Note: the PDK is modified. The flow below ran on IHP SG13G2 with a modified .lib file, in which the cells' delays, pin capacitances and power were randomly rescaled. The results are therefore not those of the original IHP SG13G2. The other PDK files (.lef, .gds, wire RC) are unchanged.

`src/rtl/int_ctrl_nested.sv`:
```
// -----------------------------------------------------------------------------
// int_ctrl_nested
//   Nested, fixed-priority interrupt controller with EPC stack for the
//   pipelined CPU. Edge-triggered request lines are synchronised, latched as
//   pending, filtered by a mask and arbitrated (index 0 highest). A line may
//   preempt the handler currently running if it has strictly higher priority,
//   up to DEPTH nesting levels. Each acceptance pushes {cur_ir, epc_in}; eret
//   pops it back.
//
// Ports
//   clk        : system clock, rising edge
//   CLR_n      : asynchronous active-low reset
//   irq        : asynchronous request lines, rising edge requests service
//   mask_we    : mask register write strobe
//   mask_wdata : new mask (1 = line blocked)
//   eret       : return-from-interrupt pulse
//   epc_in     : return PC of the instruction being interrupted
//   Int        : one-cycle fetch redirect pulse
//   Iaddr      : vector address of the last accepted line
//   EPC        : return PC of the last popped stack entry
//   cur_ir     : line in service (NUM_IRQ = idle)
//   depth      : current nesting level
//   pending    : latched, not yet serviced requests
//   err        : one-cycle pulse on eret with an empty stack
// -----------------------------------------------------------------------------
module int_ctrl_nested #(
    parameter int unsigned       NUM_IRQ    = 3,
    parameter int unsigned       DEPTH      = 2,
    parameter int unsigned       ADDR_W     = 32,
    parameter logic [ADDR_W-1:0] VEC_BASE   = 'h100,
    parameter logic [ADDR_W-1:0] VEC_STRIDE = 'h40
) (
    input  logic                           clk,
    input  logic                           CLR_n,
    input  logic [NUM_IRQ-1:0]             irq,
    input  logic                           mask_we,
    input  logic [NUM_IRQ-1:0]             mask_wdata,
    input  logic                           eret,
    input  logic [ADDR_W-1:0]              epc_in,
    output logic                           Int,
    output logic [ADDR_W-1:0]              Iaddr,
    output logic [ADDR_W-1:0]              EPC,
    output logic [$clog2(NUM_IRQ+1)-1:0]   cur_ir,
    output logic [$clog2(DEPTH+1)-1:0]     depth,
    output logic [NUM_IRQ-1:0]             pending,
    output logic                           err
);

    localparam int unsigned IW = $clog2(NUM_IRQ + 1);
    localparam int unsigned DW = $clog2(DEPTH + 1);

    // Input synchroniser, history and registered edge flag.
    logic [NUM_IRQ-1:0] sync1_q, sync2_q, hist_q, rise_q;

    logic [NUM_IRQ-1:0] pending_q, pending_d;
    logic [NUM_IRQ-1:0] mask_q;

    logic [IW-1:0]      stk_ir_q [DEPTH];
    logic [ADDR_W-1:0]  stk_pc_q [DEPTH];

    logic               int_q;
    logic               err_q;
    logic [ADDR_W-1:0]  iaddr_q;
    logic [ADDR_W-1:0]  epc_q;
    logic [IW-1:0]      cur_ir_q;
    logic [DW-1:0]      depth_q;

    // Arbitration results
    logic               sel_found;
    logic [IW-1:0]      sel_idx;
    logic [NUM_IRQ-1:0] sel_oh;
    logic               do_accept;
    logic               do_pop;
    logic [IW-1:0]      pop_ir;
    logic [ADDR_W-1:0]  pop_pc;
    logic [ADDR_W-1:0]  vec_addr;

    // Lowest eligible index wins; only lines strictly above cur_ir preempt.
    always_comb begin
        sel_found = 1'b0;
        sel_idx   = '0;
        sel_oh    = '0;
        for (int unsigned i = 0; i < NUM_IRQ; i++) begin
            if (!sel_found && pending_q[i] && !mask_q[i] && (IW'(i) < cur_ir_q)) begin
                sel_found = 1'b1;
                sel_idx   = IW'(i);
                sel_oh[i] = 1'b1;
            end
        end
    end

    // eret has priority; an acceptance is never taken while Int is high.
    assign do_accept = sel_found && (depth_q < DW'(DEPTH)) && !int_q && !eret;
    assign do_pop    = eret && (depth_q != '0);
    assign vec_addr  = VEC_BASE + (ADDR_W'(sel_idx) * VEC_STRIDE);

    // Top-of-stack read, selected by depth without a variable-width index.
    always_comb begin
        pop_ir = '0;
        pop_pc = '0;
        for (int unsigned k = 0; k < DEPTH; k++) begin
            if (depth_q == DW'(k + 1)) begin
                pop_ir = stk_ir_q[k];
                pop_pc = stk_pc_q[k];
            end
        end
    end

    // Clear the accepted line, but a same-cycle new edge re-sets it.
    always_comb begin
        pending_d = pending_q;
        if (do_accept) begin
            pending_d = pending_d & ~sel_oh;
        end
        pending_d = pending_d | rise_q;
    end

    always_ff @(posedge clk or negedge CLR_n) begin
        if (!CLR_n) begin
            sync1_q   <= '0;
            sync2_q   <= '0;
            hist_q    <= '0;
            rise_q    <= '0;
            pending_q <= '0;
            mask_q    <= '0;
            for (int unsigned k = 0; k < DEPTH; k++) begin
                stk_ir_q[k] <= '0;
                stk_pc_q[k] <= '0;
            end
            int_q     <= 1'b0;
            err_q     <= 1'b0;
            iaddr_q   <= '0;
            epc_q     <= '0;
            cur_ir_q  <= IW'(NUM_IRQ);
            depth_q   <= '0;
        end else begin
            sync1_q   <= irq;
            sync2_q   <= sync1_q;
            hist_q    <= sync2_q;
            rise_q    <= sync2_q & ~hist_q;
            pending_q <= pending_d;
            if (mask_we) begin
                mask_q <= mask_wdata;
            end
            int_q <= do_accept;
            err_q <= eret && (depth_q == '0);
            if (do_pop) begin
                epc_q    <= pop_pc;
                cur_ir_q <= pop_ir;
                depth_q  <= depth_q - DW'(1);
            end else if (do_accept) begin
                for (int unsigned k = 0; k < DEPTH; k++) begin
                    if (depth_q == DW'(k)) begin
                        stk_ir_q[k] <= cur_ir_q;
                        stk_pc_q[k] <= epc_in;
                    end
                end
                depth_q  <= depth_q + DW'(1);
                cur_ir_q <= sel_idx;
                iaddr_q  <= vec_addr;
            end
        end
    end

    assign Int     = int_q;
    assign Iaddr   = iaddr_q;
    assign EPC     = epc_q;
    assign cur_ir  = cur_ir_q;
    assign depth   = depth_q;
    assign pending = pending_q;
    assign err     = err_q;

endmodule

```
`config.mk`:
```
export PLATFORM = ihp-sg13g2
export DESIGN_NAME = int_ctrl_nested
export DESIGN_NICKNAME = d
export VERILOG_FILES = /design/src/rtl/int_ctrl_nested.sv
export SDC_FILE = /design/constraint.sdc
export NUM_CORES = 1
export LEC_CHECK = 0
export BUFFER_PORTS_ARGS = -buffer_cell sg13g2_buf_2
export CORE_UTILIZATION = 45
export CTS_CLUSTER_SIZE = 4
export DETAILED_ROUTE_END_ITERATION = 12
export HOLD_SLACK_MARGIN = 0.02
export LIB_FILES = /design/modified/sg13g2_stdcell_typ_1p20V_25C.lib
export PLACE_DENSITY_LB_ADDON = 0.1
export SLEW_MARGIN = 30
export SYNTH_ARGS = -nofsm -noshare
export SYNTH_HDL_FRONTEND = slang
export SYNTH_SLANG_ARGS = --single-unit
export TNS_END_PERCENT = 30
```
`constraint.sdc`:
```
create_clock -name clk -period 1.9 [get_ports clk]
set_clock_uncertainty 0.05 [all_clocks]
set_input_delay 0.285 -clock clk [delete_from_list [all_inputs] [get_ports clk]]
set_output_delay 0.285 -clock clk [all_outputs]
set_load 0.005 [all_outputs]
```
`ihp-sg13g2_excerpts/config.mk`:
```
# Some lines of ihp-sg13g2/config.mk
# The design's config.mk overrides what is set with ?=.
export DONT_USE_CELLS += \
sg13g2_lgcp_1 \
sg13g2_sighold \
sg13g2_slgcp_1 \
sg13g2_dfrbp_2
export CORE_MARGIN ?= 17.5
export PLACE_DENSITY ?= 0.65
export MIN_ROUTING_LAYER    ?= Metal2
export MAX_ROUTING_LAYER    ?= Metal5
```
`ihp-sg13g2_excerpts/tech.lef`:
```
# Some lines of ihp-sg13g2/lef/sg13g2_tech.lef
LAYER Metal2
  TYPE ROUTING ;
  DIRECTION VERTICAL ;
  PITCH 0.48 ;
  WIDTH 0.20 ;
END Metal2
LAYER Metal3
  TYPE ROUTING ;
  DIRECTION HORIZONTAL ;
  PITCH 0.42 ;
  WIDTH 0.20 ;
END Metal3
LAYER Metal4
  TYPE ROUTING ;
  DIRECTION VERTICAL ;
  PITCH 0.48 ;
  WIDTH 0.20 ;
END Metal4
LAYER Metal5
  TYPE ROUTING ;
  DIRECTION HORIZONTAL ;
  PITCH 0.42 ;
  WIDTH 0.20 ;
END Metal5
# Some lines of ihp-sg13g2/lef/sg13g2_stdcell.lef
SITE CoreSite
  CLASS CORE ;
  SIZE 0.48 BY 3.78 ;
END CoreSite
```
`ihp-sg13g2_excerpts/setRC.tcl`:
```
# Some lines of ihp-sg13g2/setRC.tcl
# kohm/um and pF/um, for estimates until the routed wires are extracted.
set_layer_rc -layer Metal2 -resistance 2.53519E-03 -capacitance 1.69121E-04
set_layer_rc -layer Metal3 -resistance 1.54329E-03 -capacitance 1.82832E-04
set_layer_rc -layer Metal4 -resistance 6.31424E-04 -capacitance 1.66454E-04
set_layer_rc -layer Metal5 -resistance 6.84051E-04 -capacitance 8.57431E-05
set_wire_rc -signal -resistance 2.07259E-03 -capacitance 1.73072E-04
set_wire_rc -clock -resistance 2.48603E-03 -capacitance 1.44812E-04
```
`ihp-sg13g2_excerpts/modified/cells.lib`:
```
/* Modified .lib (not the original IHP SG13G2 values) */
/* Excerpt of the modified library that the flow read. It holds, for a selection of cell families,
   the type with the most instances after synthesis of the first run. It also covers part of the
   worst setup path after synthesis of the first run. Delay tables are given for some arcs of that
   path, cut to the rows and columns near its slews and loads. Of an arc's conditions, only those
   that set its delay on the path are kept. Further tables are examples, with their first few index
   points only. Other cells, attributes and tables are omitted. */
/* /design/modified/sg13g2_stdcell_typ_1p20V_25C.lib (modified) */
library (sg13g2_stdcell_typ_1p20V_25C) {
  delay_model : table_lookup;
  capacitive_load_unit (1,pf);
  leakage_power_unit : "1pW";
  time_unit : "1ns";
  voltage_unit : "1V";
  input_threshold_pct_fall : 50;
  input_threshold_pct_rise : 50;
  nom_voltage : 1.2;
  output_threshold_pct_fall : 50;
  output_threshold_pct_rise : 50;
  slew_lower_threshold_pct_fall : 20;
  slew_lower_threshold_pct_rise : 20;
  slew_upper_threshold_pct_fall : 80;
  slew_upper_threshold_pct_rise : 80;
  power_lut_template (POWER_7x7ds1) {
    variable_1 : input_transition_time;
    variable_2 : total_output_net_capacitance;
  }
  lu_table_template (TIMING_DELAY_7x7ds1) {
    variable_1 : input_net_transition;
    variable_2 : total_output_net_capacitance;
  }
  power_lut_template (passive_POWER_7x1ds1) {
    variable_1 : input_transition_time;
  }
  cell (sg13g2_a22oi_1) {
    area : 10.8486;
    cell_leakage_power : 116.647;
    pin (Y) {
      direction : "output";
      function : "!((A1*A2)+(B1*B2))";
      max_capacitance : 0.3;
      timing () {
        related_pin : "A1";
        timing_sense : negative_unate;
        timing_type : combinational;
        cell_rise (TIMING_DELAY_7x7ds1) {
          index_1 ("0.0186, 0.0966");
          index_2 ("0.001, 0.0234, 0.039");
          values ( \
            "0.0789499, 0.270903, 0.402582", \
            "0.119761, 0.31953, 0.451753" \
          );
        }
      }
      internal_power () {
        related_pin : "B2";
        rise_power (POWER_7x7ds1) {
          index_1 ("0.0186, 0.0966, 0.174");
          index_2 ("0.001, 0.0234");
          values ( \
            "0.00253527, 0.00277467", \
            "0.00227583, 0.00255314", \
            "0.00232717, 0.00253412" \
          );
        }
      }
    }
    pin (A1) {
      direction : "input";
      capacitance : 0.00245185;
    }
    pin (A2) {
      direction : "input";
      capacitance : 0.0024456;
    }
    pin (B1) {
      direction : "input";
      capacitance : 0.00239992;
    }
    pin (B2) {
      direction : "input";
      capacitance : 0.00238216;
    }
  }
  cell (sg13g2_buf_1) {
    area : 7.2576;
    cell_leakage_power : 80.5314;
    pin (X) {
      direction : "output";
      function : "A";
      max_capacitance : 0.3;
    }
    pin (A) {
      direction : "input";
      capacitance : 0.00201442;
    }
  }
  cell (sg13g2_buf_16) {
    area : 45.36;
    pin (X) {
      direction : "output";
      function : "A";
      max_capacitance : 4.8;
      timing () {
        related_pin : "A";
        timing_sense : positive_unate;
        timing_type : combinational;
        cell_rise (TIMING_DELAY_7x7ds1) {
          index_1 ("0.0186, 0.0966, 0.174");
          index_2 ("0.001, 0.3744, 0.624");
          values ( \
            "0.057089, 0.132541, 0.177483", \
            "0.0954822, 0.172152, 0.216999", \
            "0.120387, 0.199112, 0.243761" \
          );
        }
      }
    }
    pin (A) {
      direction : "input";
      capacitance : 0.0151744;
    }
  }
  cell (sg13g2_dfrbpq_1) {
    area : 48.9888;
    cell_leakage_power : 285.889;
    pin (Q) {
      direction : "output";
      function : "IQ";
      max_capacitance : 0.3;
      timing () {
        related_pin : "CLK";
        timing_sense : non_unate;
        timing_type : rising_edge;
        cell_fall (TIMING_DELAY_7x7ds1) {
          index_1 ("0.0186, 0.0966, 0.174");
          index_2 ("0.001, 0.0234, 0.039");
          values ( \
            "0.257656, 0.349227, 0.407031", \
            "0.320463, 0.412245, 0.470277", \
            "0.362686, 0.454419, 0.512388" \
          );
        }
      }
    }
    pin (CLK) {
      direction : "input";
      capacitance : 0.00221574;
      internal_power () {
        rise_power (passive_POWER_7x1ds1) {
          index_1 ("0.0186, 0.0966");
          values ( \
            "0.0100526, 0.00970106" \
          );
        }
      }
    }
    pin (D) {
      direction : "input";
      capacitance : 0.0011357;
    }
    pin (RESET_B) {
      direction : "input";
      capacitance : 0.00406933;
    }
    ff (IQ,IQN) {
      clear : "RESET_B'";
      clocked_on : "CLK";
      next_state : "D";
    }
  }
  cell (sg13g2_inv_1) {
    area : 5.4432;
    cell_leakage_power : 46.6224;
    pin (Y) {
      direction : "output";
      function : "!(A)";
      max_capacitance : 0.3;
      timing () {
        related_pin : "A";
        timing_sense : negative_unate;
        timing_type : combinational;
        cell_rise (TIMING_DELAY_7x7ds1) {
          index_1 ("0.0186, 0.0966, 0.174");
          index_2 ("0.001, 0.0234, 0.039");
          values ( \
            "0.0275567, 0.113762, 0.171704", \
            "0.0533768, 0.170688, 0.230938", \
            "0.0662755, 0.21578, 0.283058" \
          );
        }
      }
    }
    pin (A) {
      direction : "input";
      capacitance : 0.00332624;
    }
  }
  cell (sg13g2_mux2_1) {
    area : 18.144;
    cell_leakage_power : 123.169;
    pin (X) {
      direction : "output";
      function : "(!S*A0)+(S*A1)";
      max_capacitance : 0.3;
      timing () {
        related_pin : "S";
        timing_sense : negative_unate;
        timing_type : combinational;
        when : "(A0 * !A1)";
        cell_fall (TIMING_DELAY_7x7ds1) {
          index_1 ("0.0186, 0.0966, 0.174");
          index_2 ("0.001, 0.0234");
          values ( \
            "0.217613, 0.321354", \
            "0.270027, 0.373655", \
            "0.303428, 0.40687" \
          );
        }
      }
      internal_power () {
        related_pin : "S";
        rise_power (POWER_7x7ds1) {
          index_1 ("0.0186, 0.0966, 0.174");
          index_2 ("0.001, 0.0234");
          values ( \
            "0.00953061, 0.00993024", \
            "0.0094347, 0.00981407", \
            "0.00940194, 0.00970697" \
          );
        }
      }
    }
    pin (A0) {
      direction : "input";
      capacitance : 0.00316983;
    }
    pin (A1) {
      direction : "input";
      capacitance : 0.00328846;
    }
    pin (S) {
      direction : "input";
      capacitance : 0.00575735;
    }
  }
  cell (sg13g2_nand2b_1) {
    area : 9.072;
    cell_leakage_power : 93.8911;
    pin (Y) {
      direction : "output";
      function : "!(!A_N*B)";
      max_capacitance : 0.3;
      timing () {
        related_pin : "A_N";
        timing_sense : positive_unate;
        timing_type : combinational;
        cell_rise (TIMING_DELAY_7x7ds1) {
          index_1 ("0.0186, 0.0966, 0.174");
          index_2 ("0.001, 0.0234, 0.039");
          values ( \
            "0.0895946, 0.202208, 0.277064", \
            "0.146959, 0.260554, 0.335732", \
            "0.183137, 0.297772, 0.372831" \
          );
        }
      }
    }
    pin (A_N) {
      direction : "input";
      capacitance : 0.00224218;
    }
    pin (B) {
      direction : "input";
      capacitance : 0.00302537;
    }
  }
  cell (sg13g2_nor2b_1) {
    area : 9.072;
    cell_leakage_power : 102.904;
    pin (Y) {
      direction : "output";
      function : "!(A+!B_N)";
      max_capacitance : 0.3;
    }
    pin (A) {
      direction : "input";
      capacitance : 0.00257266;
    }
    pin (B_N) {
      direction : "input";
      capacitance : 0.00199402;
    }
  }
  cell (sg13g2_nor3_2) {
    area : 16.3296;
    pin (Y) {
      direction : "output";
      function : "!(A+B+C)";
      max_capacitance : 0.6;
      timing () {
        related_pin : "C";
        timing_sense : negative_unate;
        timing_type : combinational;
        cell_rise (TIMING_DELAY_7x7ds1) {
          index_1 ("0.0186, 0.0966");
          index_2 ("0.001, 0.0468, 0.078");
          values ( \
            "0.0504647, 0.276343, 0.425927", \
            "0.0757849, 0.308295, 0.45866" \
          );
        }
      }
    }
    pin (A) {
      direction : "input";
      capacitance : 0.00506853;
    }
    pin (B) {
      direction : "input";
      capacitance : 0.00506158;
    }
    pin (C) {
      direction : "input";
      capacitance : 0.00490323;
    }
  }
  cell (sg13g2_o21ai_1) {
    area : 9.072;
    cell_leakage_power : 77.2504;
    pin (Y) {
      direction : "output";
      function : "!((A1+A2)*B1)";
      max_capacitance : 0.3;
      timing () {
        related_pin : "A1";
        timing_sense : negative_unate;
        timing_type : combinational;
        cell_rise (TIMING_DELAY_7x7ds1) {
          index_1 ("0.0186, 0.0966, 0.174");
          index_2 ("0.001, 0.0234");
          values ( \
            "0.110288, 0.368985", \
            "0.157325, 0.422453", \
            "0.187909, 0.468212" \
          );
        }
      }
    }
    pin (A1) {
      direction : "input";
      capacitance : 0.0030344;
    }
    pin (A2) {
      direction : "input";
      capacitance : 0.00300654;
    }
    pin (B1) {
      direction : "input";
      capacitance : 0.00288867;
    }
  }
  cell (sg13g2_or2_1) {
    area : 9.072;
    cell_leakage_power : 99.9586;
    pin (X) {
      direction : "output";
      function : "(A+B)";
      max_capacitance : 0.3;
      timing () {
        related_pin : "A";
        timing_sense : positive_unate;
        timing_type : combinational;
        cell_fall (TIMING_DELAY_7x7ds1) {
          index_1 ("0.0186, 0.0966, 0.174");
          index_2 ("0.001, 0.0234");
          values ( \
            "0.139092, 0.236064", \
            "0.183132, 0.281337", \
            "0.213892, 0.314622" \
          );
        }
      }
    }
    pin (A) {
      direction : "input";
      capacitance : 0.00278969;
    }
    pin (B) {
      direction : "input";
      capacitance : 0.00259575;
    }
  }
  cell (sg13g2_tielo) {
    area : 7.2576;
    cell_leakage_power : 49.1708;
    pin (L_LO) {
      direction : "output";
      function : "0";
    }
  }
}
```
The following results are with the modified .lib, not the original.
Use of the excerpt's cells after synthesis of the first run
{"cell": "dfrbpq_1", "n": 127, "total_area_um2": 6221.6}
{"cell": "inv_1", "n": 73, "total_area_um2": 397.4}
{"cell": "mux2_1", "n": 71, "total_area_um2": 1288.2}
{"cell": "a22oi_1", "n": 66, "total_area_um2": 716.0}
{"cell": "buf_1", "n": 44, "total_area_um2": 319.3}
{"cell": "nand2b_1", "n": 8, "total_area_um2": 72.6}
{"cell": "nor2b_1", "n": 7, "total_area_um2": 63.5}
{"cell": "o21ai_1", "n": 6, "total_area_um2": 54.4}
{"cell": "nor3_2", "n": 4, "total_area_um2": 65.3}
{"cell": "buf_16", "n": 3, "total_area_um2": 136.1}
{"cell": "or2_1", "n": 3, "total_area_um2": 27.2}
{"cell": "tielo", "n": 1, "total_area_um2": 7.3}
{"cell": "types not in the excerpt (12)", "n": 28, "total_area_um2": 352.0}
{"cell": "all cells", "n": 441, "total_area_um2": 9720.9}

Slew, load and delay along the worst setup path after synthesis of the first run
No wires, ideal clock.
{"block": "synth_launch", "path_type": "flip-flop to flip-flop", "launch_clock_arrival_ns": 0.0000}
{"cell": "dfrbpq_1", "pins": "CLK -> Q", "edge_in_out": "rise -> fall", "in_slew_ns": 0.0000, "load_pF": 0.0258, "arc_delay_ns": 0.3429}
{"cell": "or2_1", "pins": "A -> X", "edge_in_out": "fall -> fall", "in_slew_ns": 0.1431, "load_pF": 0.0148, "arc_delay_ns": 0.2629}
{"cell": "nor3_2", "pins": "C -> Y", "edge_in_out": "fall -> rise", "in_slew_ns": 0.0953, "load_pF": 0.0077, "arc_delay_ns": 0.1095}
{"cell": "nor2b_1", "pins": "B_N -> Y", "edge_in_out": "rise -> rise", "in_slew_ns": 0.1040, "load_pF": 0.0034, "arc_delay_ns": 0.1328}
{"cell": "buf_4", "pins": "A -> X", "edge_in_out": "rise -> rise", "in_slew_ns": 0.0624, "load_pF": 0.0579, "arc_delay_ns": 0.1440}
{"cell": "buf_16", "pins": "A -> X", "edge_in_out": "rise -> rise", "in_slew_ns": 0.0755, "load_pF": 0.0581, "arc_delay_ns": 0.0968}
{"cell": "mux2_1", "pins": "S -> X", "edge_in_out": "rise -> fall", "in_slew_ns": 0.0314, "load_pF": 0.0011, "arc_delay_ns": 0.2269}
{"block": "synth_path_end", "arrival_time_ns": 1.3157, "required_ns": 1.6366, "path_slack_ns": 0.3210}

The following results are with the modified .lib, not the original.
==> results of run 1 <==
-- stage by stage --
step	setup slack (ps)	cell area (µm²)
floorplan	321	9930
global placement	158	10600
detailed placement	123	10600
CTS	99.0	12200
global route	3.20	12200
finish	141	12200
-- metal layers --
metal | share of wire [%] | up-vias
Metal1 | - | 1903
Metal2 | 53 | 1658
Metal3 | 46 | 31
Metal4 | 0.39 | 2
Metal5 | 0.022 | -
-- area by class of cell --
class | count | share of cell area [%]
Tie cell | 29 | 1.72
Clock buffer | 50 | 12.4
Multi-Input combinational cell | 187 | 20.7
Inverter | 73 | 3.25
Timing Repair Buffer | 151 | 11.1
Sequential cell | 127 | 50.9
-- logic make-up (layout without fill, tap and decap cells) --
group	count (synthesis)	count (layout)
buf+inv	126	274
compound gates	81	81
simple gates	35	35
other cells	1	29
mux	71	71
flops	127	127
-- cell usage in the layout (no fill, tap or decap) --
master         synthesis  final
nor4_1                 2      2
nor3_1                 1      1
dfrbpq_1             127    127
nor2b_1                7      5
inv_1                 73     73
buf_2                  0     93
or2_1                  3      3
buf_8                  4     36
o21ai_1                6      6
nand2_1                4      4
a21oi_2                1      1
nand3_1                1      1
nor2_1                 3      3
buf_16                 3     16
dlygate4sd3_1          0      3
buf_4                  2      3
a22oi_1               66     66
nor3_2                 4      4
nor2b_2                0      2
mux2_1                71     71
nand2b_1               8      8
tielo                  1     29
nand2b_2               2      2
buf_1                 44     50
a221oi_1               2      2
a21oi_1                3      3
a21o_1                 3      3
-- state kept, by name, summed over array words and instances (netlist names) --
name      count
Iaddr         3
EPC          32
sync1_q       3
Int           1
stk_ir_q      4
err           1
cur_ir        2
rise_q        3
hist_q        3
mask_q        3
sync2_q       3
stk_pc_q     64
depth         2
pending       3
-- report_power, final --
part / switching (µW) / internal [µW] / total (µW)
Combinational: 701 / 1040 / 1740
Sequential: 340 / 4620 / 4960
Clock: 878 / 3290 / 4170
-- repair_timing --
item                                    CTS  global route
endpoints found under the hold margin     3             0
resized for setup                         0             4
hold buffers                              3             0
endpoints found under the setup margin    0            32
-- critical path: stages (launching register included) --
cell and delay, ps:
dfrbpq_1 320, nand2b_1 220, a21oi_2 150, nor3_2 110, nor3_2 110, buf_8 120, buf_2 150, mux2_1 310
-- final timing paths --
kind | from | endpoint | slack (ps) | depth (start not counted)
worst max-delay path | mask_q[0]$_DFFE_PN0P_ | stk_pc_q[22]$_DFFE_PN0P_ | 140 | 7
worst min-delay path | mask_wdata[2] | mask_q[2]$_DFFE_PN0P_ | 160 | 2
worst max register to register | mask_q[0]$_DFFE_PN0P_ | stk_pc_q[22]$_DFFE_PN0P_ | 140 | 7
worst min register to register | sync1_q[0]$_DFF_PN0_ | sync2_q[0]$_DFF_PN0_ | 270 | 0
max in group asynchronous | CLR_n | stk_pc_q[60]$_DFFE_PN0P_ | 1070 | 3
min in group asynchronous | CLR_n | sync1_q[0]$_DFF_PN0_ | 210 | 1
==> flow_metrics.tcl, run 1 <==
set metrics [dict create \
    rsz0062_at_grt "false" \
    viasPerCell 5.82 \
    ant_nets 0 \
    syn-cell-area_um2 9720 \
    final_hold_viol_count 0 \
    holdCritPathClass "in -> reg" \
    yosys.area_share.simple_pct 3.58 \
    insertion_delay_ps 360 \
    hpwl_um 13500 \
    vias 3594 \
    gp_congestion 0.520 \
    fillers 1088 \
    core-area_um2 21000 \
    drv_fanout 1 \
    cp.required_ps 1980 \
    portBuffers 85 \
    postLayoutCoreUtil_pct 58.2 \
    drt-total-wl_um 18100 \
    final_nets 660 \
    yosysWarnings 1 \
    synth_common_cells "dfrbpq_1 (127), inv_1 (73), mux2_1 (71), a22oi_1 (66), buf_1 (44)" \
    grt_use_metal2_pct 18.2 \
    post_synth.cell_area_avg_um2 22.0 \
    use_metal3_pct 12.5 \
    dieHeight_um 182 \
    io_pins 115 \
    setup_viol 0 \
    status "complete, but fails checks" \
    worst_pin_slew_ps 286 \
    violations "fanout limit" \
    maxSlewHeadroom_pct 88.6 \
    start_util_pct 46.2 \
    fin_tns_setup_ps 0 \
    synth_top_area_share_pct 64.0 \
    synth_compound_area_share_pct 9.05 \
    rows 38 \
    worstSetupPathType "reg -> reg" \
    grt_pass1_wl_um 28000 \
    synth_comb_area_leader "multiplexers" \
    ys_types 24 \
    metal4_wirelength_um 70 \
    die-area_um2 33100 \
    irDropWorstVdd_v 0.0142 \
    endpoint_kind "flop" \
    maxSlewViolCount 0 \
    arrival_ps 1840 \
    cts_setup_buffers 0 \
    multi_input_area_um2 2530 \
    maxCapViolCount 0 \
    ys_seq_elements 127 \
    drt_iter0_drc 126 \
    max_freq_mhz 568 \
    cts_sinks 127 \
    synth-xor-area-share_pct 0 \
    drc 0 \
    clockBufferDepth 3 \
    hold_ws_ps 160 \
    yosysMostFrequentCell "dfrbpq_1" \
    fin_total_pwr_uw 10900 \
    yosysSeqAreaShare_pct 64.0 \
    synth_ff_type "dfrbpq_1" \
    cts_tree "done" \
    ff_latch_area_um2 6220 \
    numCtsBuffers 49 \
    grt_max_degree 17 \
    min_period_over_period_pct 92.6 \
    avgRoutedWirePerCell_um 29.4 \
    cts_max_level 5 \
    gr-usage-metal4_pct 0 \
    power.density_nw_per_um2 889 \
    muxShareOfSynthArea_pct 13.3 \
    path_max_fanout 8 \
    layout-drive-gt1-share_pct 25.4 \
    grt_pass1_vias 3991 \
    cts-root-buf "buf_8" \
    final_cells 617 \
    nWellTaps 0 \
    placed_cells 564 \
    yosys.area.top_type "dfrbpq_1" \
    dieWidth_um 182 \
    clk_pin_slew_worst_paths_ps 20 \
    diodes 0 \
    overflow 0 \
    metal3WireLength_um 8350 \
    antenna_found_initial 0 \
    top_usage_layer "Metal2" \
    synth.area.top_cells "dfrbpq_1 (64%), mux2_1 (13%), a22oi_1 (7.4%)" \
    wl_metal2_um 9690 \
    syn_inst 441 \
    crit_path_start_kind "flop" \
    p_leak_uw 0.514 \
    track_usage_pct 7.52 \
    min_period_ps 1760 \
    area.growth.synth_to_final_pct 25.8 \
    drtPass1Iterations 4 \
]
No activity file was read; power rests on OpenSTA's default activity.
==> inputs of run 2 (changes only) <==
--- a/config.mk
+++ b/config.mk
@@ -12,6 +12,7 @@
 export HOLD_SLACK_MARGIN = 0.02
 export LIB_FILES = /design/modified/sg13g2_stdcell_typ_1p20V_25C.lib
 export PLACE_DENSITY_LB_ADDON = 0.1
+export RECOVER_POWER = 50
 export SLEW_MARGIN = 30
 export SYNTH_ARGS = -nofsm -noshare
 export SYNTH_HDL_FRONTEND = slang
The following results are with the modified .lib, not the original.
==> run 2 against run 1 <==
Against the previous run:
- the run still ends with fanout limit unresolved
- core utilization shrank 0.060 points
- via count shrank 0.22%
- power shrank 0.11%
- die area is the same
- critical path depth is the same
- critical endpoint unchanged
==> flow_metrics.tcl, run 2 (synthesis results as in run 1) <==
set metrics [dict create \
    status "complete, but fails checks" \
    violations "fanout limit" \
    maxSlewViolCount 0 \
    crit_buf_inv 2 \
    avgRoutedWirePerCell_um 29.3 \
    hpwl_um 13500 \
    track_usage_pct 7.52 \
    max_freq_mhz 567 \
    endpoint_kind "flop" \
    maxSlewHeadroom_pct 88.4 \
    cts_tree "done" \
    fin_tns_setup_ps 0 \
    crit_path_start_kind "flop" \
    final_common_cell "dfrbpq_1" \
    top_register "stk_pc_q" \
    grt_max_degree 17 \
    overflow 0 \
    rows 38 \
    gp_congestion 0.520 \
    nWellTaps 0 \
    worst_pin_slew_ps 291 \
    cts-root-buf "buf_8" \
    drv_fanout 1 \
    final_nets 660 \
    vias 3586 \
    die-area_um2 33100 \
    crit_top_cell "nor3_2" \
    drt-total-wl_um 18100 \
    clockBufferDepth 3 \
    layout_common_cells "dfrbpq_1 (127), buf_2 (86), inv_1 (73)" \
    diodes 0 \
    drc 0 \
    metal3WireLength_um 8350 \
    holdCritPathClass "in -> reg" \
    ant_nets 0 \
    cp.required_ps 1980 \
    layout-drive-gt1-share_pct 24.3 \
    worstSetupPathType "reg -> reg" \
    critical_path.top_delay_family "simple AND/OR/NAND/NOR gates" \
    start_util_pct 46.2 \
    cts_max_level 5 \
    min_period_ps 1760 \
    critPathMaxStageDelay_ps 320 \
    rsz0062_at_grt "false" \
    cts_setup_buffers 0 \
    clk_pin_slew_worst_paths_ps 20 \
    metal4_wirelength_um 130 \
    maxCapViolCount 0 \
    grt_pass1_vias 3991 \
    io_pins 115 \
    path_cells "nand2b_1 -> a21oi_2 -> nor3_2 -> nor3_2 -> buf_8 -> buf_2 -> mux2_1" \
    cts_sinks 127 \
    final_hold_viol_count 0 \
    irDropWorstVdd_v 0.0142 \
    postLayoutCoreUtil_pct 58.1 \
    numCtsBuffers 49 \
    arrival_ps 1850 \
    dieWidth_um 182 \
    grt_pass1_wl_um 28000 \
    insertion_delay_ps 360 \
    min_period_over_period_pct 92.9 \
    dieHeight_um 182 \
    wl_metal2_um 9610 \
    path_max_fanout 8 \
    power.density_nw_per_um2 889 \
    portBuffers 85 \
    p_leak_uw 0.514 \
    crit_path_top_delay_cell "dfrbpq_1" \
    antenna_found_initial 0 \
    largest_reg_flops 64 \
    viasPerCell 5.81 \
    drtPass1Iterations 4 \
    core-area_um2 21000 \
    setup_viol 0 \
    drt_iter0_drc 145 \
    area.growth.synth_to_final_pct 25.6 \
]
-- run 2: cell types whose count changed in the layout (fill, tap and decap cells not counted) --
cell and delta:
buf_1 +7, buf_2 -7
-- run 2: worst paths after layout --
path	startpoint	endpoint	slack, ps	cells after the start
max	mask_q[0]$_DFFE_PN0P_	stk_pc_q[22]$_DFFE_PN0P_	140	7
min	mask_wdata[2]	mask_q[2]$_DFFE_PN0P_	160	2
max reg2reg	mask_q[0]$_DFFE_PN0P_	stk_pc_q[22]$_DFFE_PN0P_	140	7
min reg2reg	sync1_q[0]$_DFF_PN0_	sync2_q[0]$_DFF_PN0_	270	0
max in group asynchronous	CLR_n	stk_pc_q[34]$_DFFE_PN0P_	940	3
min in group asynchronous	CLR_n	sync1_q[0]$_DFF_PN0_	340	1
-- run 2: report_power, final --
group	switching [µW]	internal (µW)
registers	339	4620
logic	701	1030
clock network	877	3290
total	1920	8940
-- run 2: per-layer routing --
layer   vias to the layer above  share of wire (%)  global-route usage, %
Metal1                     1903                  -                      -
Metal3                       36                 46                   12.5
Metal2                     1645                 53                   18.2
Metal5                        -              0.022                      0
Metal4                        2               0.72                      0
-- run 2: through the flow --
| stage | worst slack [ps] | hold slack (ps) | cells | instance area, µm² | power [µW] |
|---|---|---|---|---|---|
| final | 135 | 160 | 617 | 12200 | 10900 |
| after global routing | 3.20 | 124 | 617 | 12200 | 11300 |
| after CTS | 99.0 | 146 | 617 | 12200 | 10900 |
| after detailed placement | 123 | 266 | 564 | 10600 | 6730 |
| after global placement | 158 | 264 | 564 | 10600 | 6670 |
| after floorplan | 321 | 260 | 469 | 9930 | 6010 |
-- run 2: what timing repair did --
item,4_1_cts,5_1_grt
endpoints found under the hold margin,3,0
gates resized for setup,0,4
hold buffers,3,0
setup endpoints to repair,0,32
-- run 2: cell type report --
| cell class | instances | area, µm² |
|---|---|---|
| Clock buffer | 50 | 1510 |
| Sequential cell | 127 | 6220 |
| Tie cell | 29 | 210 |
| Timing Repair Buffer | 151 | 1350 |
| Inverter | 73 | 397 |
| Multi-Input combinational cell | 187 | 2530 |
| Fill cell | 1093 | 8810 |
==> inputs of run 3 (changes only) <==
--- a/config.mk
+++ b/config.mk
@@ -9,6 +9,7 @@
 export CORE_UTILIZATION = 45
 export CTS_CLUSTER_SIZE = 4
 export DETAILED_ROUTE_END_ITERATION = 12
+export GPL_TIMING_DRIVEN = 0
 export HOLD_SLACK_MARGIN = 0.02
 export LIB_FILES = /design/modified/sg13g2_stdcell_typ_1p20V_25C.lib
 export PLACE_DENSITY_LB_ADDON = 0.1
The following results are with the modified .lib, not the original.
==> run 3 against run 2 <==
Against the previous run:
- the run still ends with fanout limit unresolved
- die area is the same
- sequential power is essentially flat
- routed wire length grew 4.9%
- register-to-register slack lost 80 ps
- non-clock buffer count grew 36
- largest cell class unchanged
- clock-buffer cell count is the same
- critical path type unchanged
- final cell count grew 5.8%
- setup slack lost 77 ps
- critical endpoint is now stk_pc_q[4]$_DFFE_PN0P_
- hold slack lost 14 ps
==> flow_metrics.tcl, run 3 (synthesis results as in run 1) <==
set metrics [dict create \
    status "complete, but fails checks" \
    violations "fanout limit" \
    layout-drive-gt1-share_pct 22.2 \
    path_max_fanout 8 \
    grt_max_degree 17 \
    clkPwrFrac_pct 38.1 \
    numCtsBuffers 49 \
    maxCapViolCount 0 \
    endpoint_kind "flop" \
    cts-root-buf "buf_8" \
    maxSlewHeadroom_pct 89.6 \
    avgRoutedWirePerCell_um 29.1 \
    gp_congestion 0.511 \
    worst_pin_slew_ps 261 \
    antenna_found_initial 0 \
    holdCritPathClass "in -> reg" \
    cts_tree "done" \
    combPwrFrac_pct 16.6 \
    seqPwrFrac_pct 45.3 \
    worstSetupPathType "reg -> reg" \
    maxSlewViolCount 0 \
    p_leak_uw 0.502 \
    postLayoutCoreUtil_pct 60.1 \
    switching_share_pct 17.8 \
    core-area_um2 21000 \
    grt_pass1_vias 4055 \
    setup_viol 0 \
    drtPass1Iterations 4 \
    dieWidth_um 182 \
    track_usage_pct 7.85 \
    portBuffers 84 \
    cp.required_ps 1990 \
    drv_fanout 1 \
    die-area_um2 33100 \
    grt_pass1_wl_um 29100 \
    start_util_pct 46.2 \
    hpwl_um 14000 \
    clk_pin_slew_worst_paths_ps 20 \
    p_int_uw 9010 \
    final_common_cell "dfrbpq_1" \
    ant_nets 0 \
    diodes 0 \
    min_period_over_period_pct 96.9 \
    irDropWorstVdd_v 0.00632 \
    top_register "stk_pc_q" \
    gr-usage-metal4_pct 0 \
    power.density_nw_per_um2 867 \
    power_switching_uw 1950 \
    clockBufferDepth 3 \
    vias 3667 \
    drt-total-wl_um 19000 \
    insertion_delay_ps 350 \
    arrival_ps 1930 \
    top_usage_layer "Metal2" \
    drc 0 \
    overflow 0 \
    rows 38 \
    use_metal3_pct 12.8 \
    max_freq_mhz 543 \
    viasPerCell 5.62 \
    io_pins 115 \
    cts_max_level 5 \
    dieHeight_um 182 \
    area.growth.synth_to_final_pct 30.0 \
    cts_sinks 127 \
    grt_use_metal2_pct 19.3 \
    drt_iter0_drc 147 \
    largest_reg_flops 64 \
    min_period_ps 1840 \
    layout_common_cells "dfrbpq_1 (125), buf_1 (100), inv_1 (73)" \
    fin_tns_setup_ps 0 \
    crit_path_start_kind "flop" \
    final_hold_viol_count 0 \
    final_nets 696 \
    nWellTaps 0 \
]
run 3: repair_timing:
item	4_1_cts	5_1_grt
pin swaps	1	3
hold buffers	3	0
endpoints found under the hold margin	3	0
gates resized for setup	11	6
setup buffers	1	5
endpoints found under the setup margin	72	70
run 3: cell type report:
cell class,instances,area [µm²]
plain buffers,53,588
clock buffers,50,1510
fillers,1034,8390
inverters,73,397
multi-input cells,187,2530
flip-flops and latches,127,6230
tie cells,29,210
repair buffers,134,1170
run 3: final timing paths:
kind                                            start                 endpoint  slack [ps]  cells after the start
max in group asynchronous                       CLR_n  stk_pc_q[1]$_DFFE_PN0P_         770                      5
worst min register to register   sync1_q[0]$_DFF_PN0_     sync2_q[0]$_DFF_PN0_         270                      0
min in group asynchronous                       CLR_n  stk_pc_q[9]$_DFFE_PN0P_         450                      3
worst max-delay path            mask_q[2]$_DFFE_PN0P_  stk_pc_q[4]$_DFFE_PN0P_          60                      8
worst min-delay path                             eret            err$_DFF_PN0_         150                      3
worst max register to register  mask_q[2]$_DFFE_PN0P_  stk_pc_q[4]$_DFFE_PN0P_          60                      8
run 3: critical path: stages (launching register included):
cell and delay, ps:
dfrbpq_1 290, nand2b_1 230, nor3_2 170, nor3_2 130
nor3_2 130, buf_8 130, buf_8 80, buf_4 140
mux2_1 280
run 3: metal layers:
metal   up-vias  share of wire [%]  routed length (µm)
Metal1     1975                  -                   -
Metal2     1672                 54               10200
Metal3       20                 46                8700
Metal4        0               0.43                  81
Metal5        -                  0                   0
run 3: per-stage QoR:
| stage | instances | area (µm²) | hold slack [ps] | setup WS [ps] | power [µW] |
|---|---|---|---|---|---|
| 2_1_floorplan | 469 | 9930 | 260 | 321 | 6010 |
| 3_3_place_gp | 553 | 10700 | 262 | -308 | 6690 |
| 3_5_place_dp | 594 | 11000 | 262 | -255 | 6790 |
| 4_1_cts | 648 | 12600 | 112 | 1.10 | 11000 |
| 5_1_grt | 653 | 12600 | 145 | -65.8 | 11400 |
| 6_report | 653 | 12600 | 147 | 58.1 | 11000 |
run 3: power by group through the flow:
stage,clock [µW],sequential (µW),combinational [µW]
global placement,0,4970,1720
floorplan,0,4900,1110
finish,4170,4970,1820
CTS,4210,4970,1840
detailed placement,0,5000,1800
global route,4330,5050,2020
